**src/rtl/counter_pkg.sv**
```systemverilog
// Shared constants and helpers for the counters library.
package counter_pkg;

  localparam logic CNT_UP = 1'b1;
  localparam logic CNT_DN = 1'b0;

  localparam int unsigned MODE_WRAP = 0;
  localparam int unsigned MODE_SAT  = 1;

  // Wide enough to hold any modulus up to 2**32 without truncation.
  localparam int unsigned CMP_W = 33;

  function automatic logic [CMP_W-1:0] clamp_mod(input logic [CMP_W-1:0] value,
                                                 input logic [CMP_W-1:0] modulus);
    return (value >= modulus) ? (modulus - CMP_W'(1)) : value;
  endfunction

endpackage

```
**src/rtl/counter_updown_mod.sv**
```systemverilog
// Up/down modulo counter with load, clear, enable, wrap/saturate mode,
// terminal-count flag and registered wrap/saturation event pulse.
module counter_updown_mod
  import counter_pkg::*;
#(
  parameter int unsigned     WIDTH    = 4,
  parameter longint unsigned MODULUS  = 16,
  parameter int unsigned     SATURATE = 0
) (
  input  logic             clk,
  input  logic             reset_n,
  input  logic             en,
  input  logic             clr,
  input  logic             load,
  input  logic [WIDTH-1:0] load_val,
  input  logic             up_dn,
  output logic [WIDTH-1:0] count,
  output logic             tc,
  output logic             evt
);

  localparam int unsigned     XW      = WIDTH + 1;
  localparam logic [XW-1:0]   MOD_X   = XW'(MODULUS);
  localparam logic [XW-1:0]   MAX_X   = MOD_X - XW'(1);
  localparam logic [WIDTH-1:0] CNT_MAX = WIDTH'(MAX_X);
  localparam logic            SAT     = (SATURATE == MODE_SAT);

  // Reject illegal configurations at elaboration.
  if (WIDTH < 1 || WIDTH > 32) begin : g_bad_width
    $error("counter_updown_mod: WIDTH must be 1..32");
  end
  if (MODULUS < 2 || MODULUS > (64'd1 << WIDTH)) begin : g_bad_modulus
    $error("counter_updown_mod: MODULUS must be 2..2**WIDTH");
  end
  if (SATURATE != MODE_WRAP && SATURATE != MODE_SAT) begin : g_bad_mode
    $error("counter_updown_mod: SATURATE must be 0 or 1");
  end

  logic [XW-1:0]    count_x;
  logic             at_top;
  logic             at_zero;
  logic             dir_up;
  logic             at_bound;
  logic             refused;
  logic             blocked;
  logic [WIDTH-1:0] step_val;
  logic [WIDTH-1:0] load_cnt;

  // Bound detection and next step value, all modulo MODULUS.
  always_comb begin
    count_x  = {1'b0, count};
    at_top   = (count_x == MAX_X);
    at_zero  = (count == '0);
    dir_up   = (up_dn == CNT_UP);
    at_bound = dir_up ? at_top : at_zero;
    refused  = en && at_bound && SAT;
    if (dir_up) begin
      step_val = at_top ? '0 : (count + WIDTH'(1));
    end else begin
      step_val = at_zero ? CNT_MAX : (count - WIDTH'(1));
    end
    load_cnt = WIDTH'(clamp_mod(CMP_W'(load_val), CMP_W'(MODULUS)));
  end

  assign tc = ((up_dn == CNT_UP) && at_top) || ((up_dn == CNT_DN) && at_zero);

  // Count state; 'blocked' remembers a refused step so evt fires only once.
  always_ff @(posedge clk or negedge reset_n) begin
    if (!reset_n) begin
      count   <= '0;
      evt     <= 1'b0;
      blocked <= 1'b0;
    end else if (clr) begin
      count   <= '0;
      evt     <= 1'b0;
      blocked <= 1'b0;
    end else if (load) begin
      count   <= load_cnt;
      evt     <= 1'b0;
      blocked <= 1'b0;
    end else if (en) begin
      if (refused) begin
        evt     <= !blocked;
        blocked <= 1'b1;
      end else begin
        count   <= step_val;
        evt     <= at_bound;
        blocked <= 1'b0;
      end
    end else begin
      evt     <= 1'b0;
      blocked <= 1'b0;
    end
  end

endmodule
```
**config.mk**
```make
export PLATFORM = asap7
export DESIGN_NAME = counter_updown_mod
export DESIGN_NICKNAME = d
export VERILOG_FILES = /design/src/rtl/counter_pkg.sv /design/src/rtl/counter_updown_mod.sv
export SDC_FILE = /design/constraint.sdc
export NUM_CORES = 1
export LEC_CHECK = 0
export ABC_AREA = 1
export BUFFER_PORTS_ARGS = -buffer_cell BUFx2_ASAP7_75t_R
export CAP_MARGIN = 15
export CORE_AREA = 1.2 1.2 5.3 5.5
export CORNER = BC
export DETAILED_ROUTE_END_ITERATION = 10
export DIE_AREA = 0 0 6.5 6.7
export PLACE_DENSITY = 0.71
export SLEW_MARGIN = 15
export SYNTH_ARGS = -nofsm -noshare
export SYNTH_HDL_FRONTEND = slang
export SYNTH_SLANG_ARGS = --single-unit
export TNS_END_PERCENT = 30
```
**constraint.sdc**
```tcl
# times in ps, capacitances in fF
create_clock -name clk -period 157 [get_ports clk]
set_clock_uncertainty 10 [all_clocks]
set_input_delay 7.85 -clock clk [delete_from_list [all_inputs] [get_ports clk]]
set_output_delay 7.85 -clock clk [all_outputs]
set_load 3 [all_outputs]
```
# Word level (Yosys, flattened, before mapping)
# Cells that the tools add are included.
dict set report op_classes {
  add_sub_neg 2
  reduce_logical 5
  eq_ne 1
  muxes 10
  bitwise_logic 1
}
# op count
set ops {}
lappend ops {{two-way mux 4 bit} 6}
lappend ops {{adder 4 x 1 -> 4 bit (second input constant)} 1}
lappend ops {{== test 4 bit (second input constant)} 1}
lappend ops {{zero test 4 bit} 1}
lappend ops {{two-way mux 1 bit} 4}
lappend ops {{subtractor 4 x 1 -> 4 bit (second input constant)} 1}
lappend ops {{nonzero test 3 bit} 1}
lappend ops {{logical AND 1 bit} 2}
lappend ops {{logical OR 1 bit} 1}
lappend ops {{NOT 1 bit} 1}
dict set report totals {
  elab_cells 21
  register_bits 5
}

# Depth between registers and ports, before layout
# Gate-level depths: netlist of the first run.
dict set report logic_depth {
  ltp_word 6
  ltp_mapped 7
  depth_no_buf 6
}

# Least setup slack after synthesis of the first run
# Ideal clock, no wire load.
dict set report synth_timing {
  kind {register -> register}
  startpoint {register count[2]}
  endpoint {register evt}
  n_path_buf 0
  slack_ps -5.1
  arrival_ps 137.4
  stages_incl_launch_ff 6
  period_less_slack_ps 162.1
  cell_sequence {DFFASRHQNx1 INVx4 NAND2x2 NOR2x2 OA21x2 AND3x2}
}
dict set report synth_via {
  elab_chain_cells 5
  elab_cells_between_ends 6
}
# item line_no
set synth_lines {}
lappend synth_lines {{start: declaration} counter_updown_mod.sv:17} ;# output logic [WIDTH-1:0] count,
lappend synth_lines {{start signal: assignment} counter_updown_mod.sv:78} ;# count <= load_cnt;
lappend synth_lines {{start signal: assignment} counter_updown_mod.sv:86} ;# count <= step_val;
lappend synth_lines {{== test 4 bit or zero test 4 bit (tied branches)} {counter_updown_mod.sv:52, counter_updown_mod.sv:53}}
lappend synth_lines {{two-way mux 1 bit (*)} counter_updown_mod.sv:55} ;# at_bound = dir_up ? at_top : at_zero;
lappend synth_lines {{two-way mux 1 bit (*)} counter_updown_mod.sv:81} ;# end else if (en) begin
lappend synth_lines {{two-way mux 1 bit (*)} counter_updown_mod.sv:77} ;# end else if (load) begin
lappend synth_lines {{two-way mux 1 bit (*)} counter_updown_mod.sv:73} ;# end else if (clr) begin
lappend synth_lines {{end signal: assignment} counter_updown_mod.sv:83} ;# evt <= !blocked;
lappend synth_lines {{end signal: assignment} counter_updown_mod.sv:87} ;# evt <= at_bound;
lappend synth_lines {{end: declaration} counter_updown_mod.sv:19} ;# output logic evt
# Every way passes the cells marked *; elsewhere a longest branch is shown, timed or not.
# A chain may end at the register's enable or synchronous reset.

# Final worst setup path of the first run
dict set report layout_timing {
  startpoint {register count[2]}
  endpoint {output port tc}
}
dict set report layout_via {
  elab_chain_cells 3
  elab_cells_between_ends 5
}
# item line_no
set layout_lines {}
lappend layout_lines {{== test 4 bit or zero test 4 bit (tied branches)} {counter_updown_mod.sv:52, counter_updown_mod.sv:53}}
lappend layout_lines {{logical AND 1 bit} counter_updown_mod.sv:65} ;# assign tc = ((up_dn == CNT_UP) && at_top) || ((up_dn == CNT_DN) && at_zero);
lappend layout_lines {{logical OR 1 bit (*)} counter_updown_mod.sv:65}
lappend layout_lines {{end: declaration} counter_updown_mod.sv:18} ;# output logic tc,
# Marked as above.

==> results of run 1 <==
==> worst register-to-register path: cells and delay by family, from the launching register on <==
kind	cells	stage delay [ps]
compound gates	3	29
flops	1	56
buf+inv	1	19
simple gates	2	35
==> sequential cells by signal, summed over array words and instances, names as in the netlist <==
register,cells
evt,1
count,4
==> cells in the mapped netlist (2+ instances only) <==
cell         count
INVx2            2
DFFASRHQNx1      5
NOR2x2           3
NOR2x1           6
INVx4            2
AND2x2           4
OAI21x1          8
AOI21x1          3
INVx1            7
NAND2x1          5
AO21x1           3
NAND2x2          3
==> report_power, final <==
group / switching [mW] / internal [mW]
Sequential: 0.00528 / 0.0372
Combinational: 0.0467 / 0.0427
Clock: 0.0205 / 0.0334
==> logic make-up (layout without fill, tap and decap cells) <==
group	after synthesis	in the layout
AOI/OAI and AO/OA	17	17
xor gates and xnor gates	1	1
other	1	5
DFF	5	5
and+or+nand+nor	23	23
buffers and inverters	14	54
==> metal layers <==
metal / vias to the layer above / global-route usage [%]
M7: - / 0
M5: 0 / 2.058
M6: 0 / 0
M3: 30 / 10.90
M1: 271 / -
M4: 12 / 2.522
M2: 305 / 8.412
==> through the flow <==
stage	hold slack (ps)	total power, mW
after floorplan	-19.05	0.09892
after global placement	-1.000	0.1170
after detailed placement	-0.5958	0.1174
after CTS	2.328	0.1863
after global routing	4.397	0.1937
final	3.941	0.1858
==> final cells by class <==
class | instances | area (sq um)
clock buffers | 4 | 0.2916
inverters | 12 | 0.7144
multi-input cells | 41 | 4.534
flip-flops and latches | 5 | 1.895
tie cells | 5 | 0.2187
fillers | 94 | 4.841
well taps | 30 | 0.8748
repair buffers | 38 | 3.033
==> how the worst min path moves through the flow <==
stage,from,endpoint,slack (ps),depth (start not counted)
after detailed placement,reset_n,count[1],-0.6,1
after global placement,reset_n,count[0],-1,1
after CTS,clr,evt,2,4
after global routing,clr,evt,4,4
final,clr,evt,4,4
after floorplan,reset_n,count[0],-19,0
==> what timing repair did <==
item                                    in CTS  in global routing
resized for setup                            3                  0
endpoints found under the setup margin       2                  4
hold buffers                                14                  0
gates cloned                                 0                  0
setup buffers                                5                  0
endpoints found under the hold margin        9                  0
pin swaps                                    4                  2
==> results.ini, run 1 <==
[worst_setup_path]
cp.depth=5
regToRegEndpoint=count[2]
reg2reg_setup_slack_ps=-6
slowest_delay_ps=56
worstPathMaxFanout=4
crit_family=flip-flops
crit_buf_inv=2
crit_start=count[2]
cp-endpoint=tc
reg2reg_depth=6
critPathArrivalTime_ps=151
critical-path-slowest-cell=DFFASRHQNx1
criticalPathCategory=reg2out
critPathCaptureType=output pin
cp_cell_sequence=INVx4, NAND2x2, NOR2x2, OA21x2, BUFx6f
r2r_start=count[0]
critical_path.startpoint_type=flip-flop
crit_required_ps=139

[placed_design]
dp.cells=112
gp_congestion=0.4638
place_area_sq_um=9.667
hpwl_microns=116.4
port_buffers=15
place_worst_setup_slack_ps=1.051

[finish]
layout_commonest_cell=BUFx2
fin_cells=135
layout_common_cells=32 x BUFx2, 8 x OAI21x1, 8 x BUFx3, 6 x INVx1, 6 x NOR2x1
diodes=0
nets=116
area_delta_synth_final_pct=56.09
fin_util_pct=70.49
drive_gt1_share_pct=58.10
fin_area_sq_um=11.56

[floorplan]
die_x_microns=6.500
die_y_microns=6.700
coreArea_sq_um=16.40
die_area_sq_um=43.55
placementRows=15
io_pins=16
start_util_pct=45.16

[synth]
syn_inst=61
synth_compound_area_share_pct=25.98
synth_seq_cells=5
yosys.area_share.adder_pct=0
ys.flop_type=DFFASRHQNx1
yosys.area.top_type_share_pct=25.59
ys_types=22
netlist.top_cell.by_area=DFFASRHQNx1
synth_warnings=1
yosys-top-cells-area=DFFASRHQNx1 26%, OAI21x1 13%, NOR2x1 7.1%, NAND2x1 5.9%, NAND2x2 5.9%
synth_xor_xnor_area_share_pct=2.165
synth_area_per_cell_sq_um=0.1214
synthSimpleGateAreaFrac_pct=33.07
syn_area_sq_um=7.407
seq_area_frac_synth_pct=25.59
synthArstFlopShare_pct=100.0
synth_comb_area_leader=simple AND/OR/NAND/NOR gates

[global_route]
grt_start_max_net_pins=7
grt_usage_pct=4.908
grt_pass1_vias=685
grt_pass1_wl_microns=273
grt.overflow.total=0

[routing]
dr_wl_m3_microns=77
vias=618
drc=0
ant_nets=0
dr.pass1.iters=3
routed.top_layer=M5
wl_m2_microns=47
avgViaCountPerCell=4.578
routedWlPerCell_microns=1.089
finalWirelength_microns=147
drt_iter0_markers=3
dr_wl_m4_microns=10

[power]
powerDensity_nw_per_um2=16070
p_leak_nw=6.450
ir_worst_vdd_v=0.004786

[timing]
slew_headroom_pct=86.24
final.period_utilization_pct=107.4
finalHoldViolCount=0
finalMaxSlewViolations=0
setup_tns_ps=-23.46
final-setup-viol-count=4
fin_crit_ps=168.7
rsz0062_at_grt=yes
clock.fmax_ghz=5.928
tightest_slew_ps=44.03
finalWorstSetupSlack_ps=-11.69

[cts]
clk_pin_slew_ps=9
cts_buffer_depth=2
cts_tree=done
numCtsBuffers=3
cts.sinks=5
htreeDepth=1
root_buffer=BUFx2
clk_latency_ps=26

[run]
drv_cap=0

[outcome]
outcome=finished, violations left
violations=negative setup slack

[worst_hold_path]
min_path_type=in2reg

Power figures use the tool's default switching activity.
==> inputs of run 2 (changes only) <==
Settings changed: CORE_AREA 1.2 1.2 5.3 5.5 to not set, CORE_MARGIN set to 1.2, CORE_UTILIZATION set to 46, DIE_AREA 0 0 6.5 6.7 to not set, PLACE_DENSITY 0.71 to 0.75.
Clock period 157 ps to 155 ps, I/O delays scaled along.
==> run 2 against run 1 <==
Effect of this change: the flow still finishes with violations (negative setup slack); non-clock buffer count down 2; sequential cell count unchanged; worst hold slack got worse by 0.73 ps; routed wire length grew 8.8%; cell area decreased by 2.0%; combinational power shrank 1%; power increased by 0.64%; largest power group unchanged; register-to-register slack got worse by 2 ps; critical path type unchanged; sequential power hardly changed.
==> results.ini, run 2 (same netlist as run 1, synthesis figures left out) <==
[routing]
drc=0  ; unchanged
finalWirelength_microns=160  ; +8.8%
dr.pass1.iters=3  ; unchanged
vias=650  ; +5.2%
avgViaCountPerCell=4.962  ; +8.4%
routedWlPerCell_microns=1.221  ; +12%
ant_nets=0  ; unchanged
drt_iter0_markers=23  ; +20

[global_route]
grt_pass1_wl_microns=277  ; +1.5%
grt_pass1_vias=649  ; -5.3%
grt_start_max_net_pins=7  ; unchanged
grt.overflow.total=0  ; unchanged
grt_usage_pct=5.295  ; +0.39 points

[timing]
setup_tns_ps=-28.95  ; -5.488 ps
finalMaxSlewViolations=0  ; unchanged
slew_headroom_pct=86.55  ; +0.31 points
final-setup-viol-count=4  ; unchanged
rsz0062_at_grt=yes
finalWorstSetupSlack_ps=-12.20  ; -0.5060 ps
clock.fmax_ghz=5.981
final.period_utilization_pct=107.9
tightest_slew_ps=43.04  ; -0.9857 ps
finalHoldViolCount=0  ; unchanged
fin_crit_ps=167.2

[finish]
fin_area_sq_um=11.33  ; -2.0%
nets=114  ; -1.7%
drive_gt1_share_pct=57.28  ; -0.81 points
top_register=count
fin_util_pct=76.03  ; +5.5 points
top_regs=count x4, evt x1
largest_reg_flops=4  ; unchanged
diodes=0  ; unchanged
layout_common_cells=32 x BUFx2, 8 x OAI21x1, 6 x INVx1, 6 x NOR2x1, 6 x BUFx3
area_delta_synth_final_pct=52.95
layout_commonest_cell=BUFx2

[worst_setup_path]
criticalPathCategory=reg2out
crit_required_ps=137  ; -2 ps
critical_path.startpoint_type=flip-flop
worstPathMaxFanout=5  ; +1
critPathCaptureType=output pin
critPathArrivalTime_ps=149  ; about the same

[floorplan]
placementRows=14  ; -1
die_area_sq_um=41.11  ; -5.6%
die_y_microns=6.412  ; -4.3%
start_util_pct=49.71  ; +4.5 points
io_pins=16  ; unchanged
die_x_microns=6.412  ; -1.4%
coreArea_sq_um=14.90  ; -9.2%

[power]
swShare_pct=39.77  ; +0.79 points
p_int_uw=112.6  ; -0.65%
pwr-share-clk_pct=29.8  ; +0.8 points
p_total_uw=187.0  ; +0.64%
p_sw_uw=74.35  ; +2.7%
p_leak_nw=6.280  ; -2.6%
ir_worst_vdd_v=0.004045  ; -15%
seqPwrFrac_pct=22.9  ; about the same
pwr-share-comb_pct=47.3  ; -0.8 points
powerDensity_nw_per_um2=16500  ; +2.7%

[placed_design]
port_buffers=15  ; unchanged
hpwl_microns=119.4  ; +2.6%
gp_congestion=0.4506  ; -2.8%
place_area_sq_um=9.579  ; -0.90%

[cts]
root_buffer=BUFx2
clk_latency_ps=26  ; about the same
htreeDepth=1  ; unchanged
cts_tree=done
clk_pin_slew_ps=10  ; about the same
numCtsBuffers=3  ; unchanged
cts.sinks=5  ; unchanged
cts_buffer_depth=2  ; unchanged

[outcome]
violations=negative setup slack
outcome=finished, violations left

[worst_hold_path]
min_path_type=in2reg

[run]
drv_cap=0  ; unchanged

-- run 2: metal layers --
metal / part of all wire (%) / wire, microns / GRT usage (%)
M2: 32 / 51 / 9.946
M3: 49 / 79 / 10.73
M4: 8.1 / 13 / 1.715
M5: 9.4 / 15 / 3.523
M6: 0 / 0 / 0
M7: 0 / 0 / 0
-- run 2: cell type report --
class / count / area, sq um
fill: 82 / 3.572
sequential: 5 / 1.895
timing repair buffer: 36 / 2.858
multi-input combinational: 41 / 4.534
tie: 5 / 0.2187
tap: 28 / 0.8165
inverter: 12 / 0.7144
clock buffer: 4 / 0.2916
-- run 2: per-stage QoR --
| stage | cells | setup slack [ps] | hold WS [ps] |
|---|---|---|---|
| finish | 131 | -12.20 | 3.211 |
| global route | 131 | -16.59 | 3.785 |
| CTS | 131 | -12.47 | 1.875 |
| detailed placement | 109 | 1.216 | -0.2532 |
| global placement | 109 | 2.649 | -1.658 |
| floorplan | 65 | -5.290 | -19.15 |
-- run 2: path summary, 6_finish.rpt --
check	startpoint	slack [ps]	end	cells after the start
worst max-delay path	count[2]	-12	tc	6
worst min-delay path	clr	3	evt	4
worst max register to register	count[1]	-8	count[2]	6
worst min register to register	count[1]	51	count[1]	2
max in group asynchronous	reset_n	111	count[0]	5
min in group asynchronous	reset_n	11	count[1]	5
-- run 2: what timing repair did --
action / in CTS / in global routing
endpoints found under the hold margin: 9 / 0
hold buffers: 14 / 0
gates cloned: 0 / 0
pin swaps: 4 / 0
gates resized for setup: 3 / 0
setup buffers: 4 / 0
setup endpoints to repair: 1 / 4
-- run 2: power by group through the flow --
stage	logic [mW]	registers, mW	clock network (mW)
after floorplan	0.0546	0.0456	0
after global placement	0.0750	0.0435	0
after detailed placement	0.0753	0.0435	0
after CTS	0.0882	0.0429	0.0557
after global routing	0.0930	0.0430	0.0572
final	0.0885	0.0428	0.0557
-- run 2: worst max-delay path: stages (launching register included) --
cell and delay [ps]:
DFFASRHQNx1 42, BUFx6f 17, INVx4 9, NAND2x2 11, NOR2x2 9, OA21x2 19
BUFx6f 14
==> inputs of run 3 (changes only) <==
Settings changed: CORE_AREA set to 1.2 1.2 5.3 5.5, CORE_MARGIN 1.2 to not set, CORE_UTILIZATION 46 to not set, CTS_BUF_LIST set to BUFx4_ASAP7_75t_R, DIE_AREA set to 0 0 6.5 6.7, PLACE_DENSITY 0.75 to 0.74.
==> run 3 against run 2 <==
Effect of this change: the flow still finishes with violations (negative setup slack); utilization increased by 0.59 points; clock power increased by 51%; power increased by 22%; critical path depth decreased by 1; worst hold slack got worse by 0.082 ps; combinational power increased by 13%; via count increased by 12%.
==> results.ini, run 3 (same netlist as run 1, synthesis figures left out) <==
[floorplan]
start_util_pct=45.16  ; -4.5 points
die_y_microns=6.700  ; +4.5%
placementRows=15  ; +1
coreArea_sq_um=16.40  ; +10%
io_pins=16  ; unchanged
die_x_microns=6.500  ; +1.4%
die_area_sq_um=43.55  ; +5.9%

[worst_setup_path]
cp-endpoint=tc
crit_required_ps=137  ; about the same
worstPathMaxFanout=3  ; -2
critical_path.startpoint_type=flip-flop
regToRegEndpoint=count[2]
reg2reg_depth=7  ; +1
crit_start=count[1]
critPathCaptureType=output pin
r2r_start=count[1]
criticalPathCategory=reg2out
critPathArrivalTime_ps=159  ; +9 ps
reg2reg_setup_slack_ps=-19  ; -12 ps

[routing]
vias=727  ; +12%
dr.pass1.iters=3  ; unchanged
routedWlPerCell_microns=1.379  ; +13%
drt_iter0_markers=9  ; -61%
avgViaCountPerCell=5.014  ; +1.0%
drc=0  ; unchanged
ant_nets=0  ; unchanged
finalWirelength_microns=200  ; +25%

[placed_design]
port_buffers=15  ; unchanged
place_area_sq_um=9.579  ; unchanged
gp_congestion=0.4585  ; +1.8%
hpwl_microns=124.2  ; +4.0%
place_worst_setup_slack_ps=-0.8139  ; -2.030 ps

[power]
p_leak_nw=7.486  ; +19%
ir_worst_vdd_v=0.006421  ; +59%
powerDensity_nw_per_um2=18160  ; +10%

[outcome]
outcome=finished, violations left
violations=negative setup slack

[timing]
rsz0062_at_grt=yes
hold_ws_ps=3.130  ; -0.08153 ps
slew_headroom_pct=85.87  ; -0.68 points
clock.fmax_ghz=5.663  ; -5.3%
finalWorstSetupSlack_ps=-21.59  ; -9.391 ps
tightest_slew_ps=45.23  ; +2.186 ps
final.period_utilization_pct=113.9  ; +6.1 points
fin_crit_ps=176.6  ; +9.391 ps
finalMaxSlewViolations=0  ; unchanged
finalHoldViolCount=0  ; unchanged
final-setup-viol-count=4  ; unchanged

[finish]
largest_reg_flops=4  ; unchanged
layout_commonest_cell=BUFx2
area_delta_synth_final_pct=69.68
top_regs=count x4, evt x1
fin_area_sq_um=12.57  ; +11%
nFillCells=74  ; -9.8%
nets=126  ; +11%
top_register=count
fin_util_pct=76.62  ; +0.59 points
layout_common_cells=32 x BUFx2, 13 x BUFx3, 8 x OAI21x1, 6 x NOR2x1
diodes=0  ; unchanged
drive_gt1_share_pct=62.61  ; +5.3 points

[global_route]
grt_pass1_wl_microns=333  ; +20%
grt_pass1_vias=774  ; +19%
grt_usage_pct=6.275  ; +0.98 points
grt_start_max_net_pins=7  ; unchanged
grt.overflow.total=0  ; unchanged

[cts]
cts.sinks=5  ; unchanged
cts_buffer_depth=2  ; unchanged
root_buffer=BUFx4
numCtsBuffers=3  ; unchanged
clk_latency_ps=34  ; +7 ps
htreeDepth=1  ; unchanged
cts_tree=done
clk_pin_slew_ps=8  ; -2 ps

[worst_hold_path]
min_path_type=in2reg

[run]
drv_cap=0  ; unchanged

==> run 3: cell count changes in the layout (fill, tap and decap cells not counted) <==
cell	change
BUFx3	+7
BUFx4	+4
BUFx6f	+1
INVx1	-1
INVx2	+1
==> run 3: worst min path at each step <==
stage	start	end	slack (ps)	cells past startpoint
6_report	load_val[0]	count[0]	3	4
5_1_grt	load_val[0]	count[0]	3	4
4_1_cts	load_val[0]	count[0]	1	4
3_5_place_dp	reset_n	count[1]	-0.9	1
3_3_place_gp	reset_n	count[0]	-1	1
2_1_floorplan	reset_n	count[0]	-19	0
==> run 3: layout make-up <==
class | count | area [sq um] | share of cell area, %
sequential | 5 | 1.895 | 15.08
multi-input combinational | 41 | 4.534 | 36.08
tie | 5 | 0.2187 | 1.740
tap | 30 | 0.8748 | 6.961
inverter | 12 | 0.7290 | 5.800
timing repair buffer | 48 | 3.907 | 31.09
clock buffer | 4 | 0.4082 | 3.248
==> run 3: critical path: stages (launching register included) <==
cell	delay, ps
DFFASRHQNx1	55
NOR2x2	18
INVx4	9
NOR2x2	7
OA21x2	20
BUFx6f	14
==> run 3: where the power goes <==
part,internal (mW),switching [mW],leakage [nW]
clock,0.0610,0.0229,0.304
sequential,0.0377,0.00675,0.537
combinational,0.0501,0.0497,6.64
total,0.149,0.0794,7.49
==> run 3: repair_timing <==
item,CTS,global route
hold buffers,20,0
cloned,0,0
gates resized for setup,4,5
endpoints found under the setup margin,4,7
pin swaps,4,3
setup buffers,7,3
hold endpoints to repair,10,0
==> run 3: metrics by stage <==
stage               power, mW  TNS (ps)  instances
floorplan              0.1002    -5.290         65
global placement       0.1171         0        111
detailed placement     0.1180   -0.8139        111
CTS                    0.2216    -38.65        142
global route           0.2353    -87.19        145
finish                 0.2282    -66.88        145
==> run 3: layer usage <==
metal,GRT usage [%],vias to the layer above,wire (microns)
M1,-,291,-
M6,0,0,0
M7,0,-,0
M3,15.55,39,112
M5,2.881,0,15
M4,2.037,14,12
M2,9.777,383,59
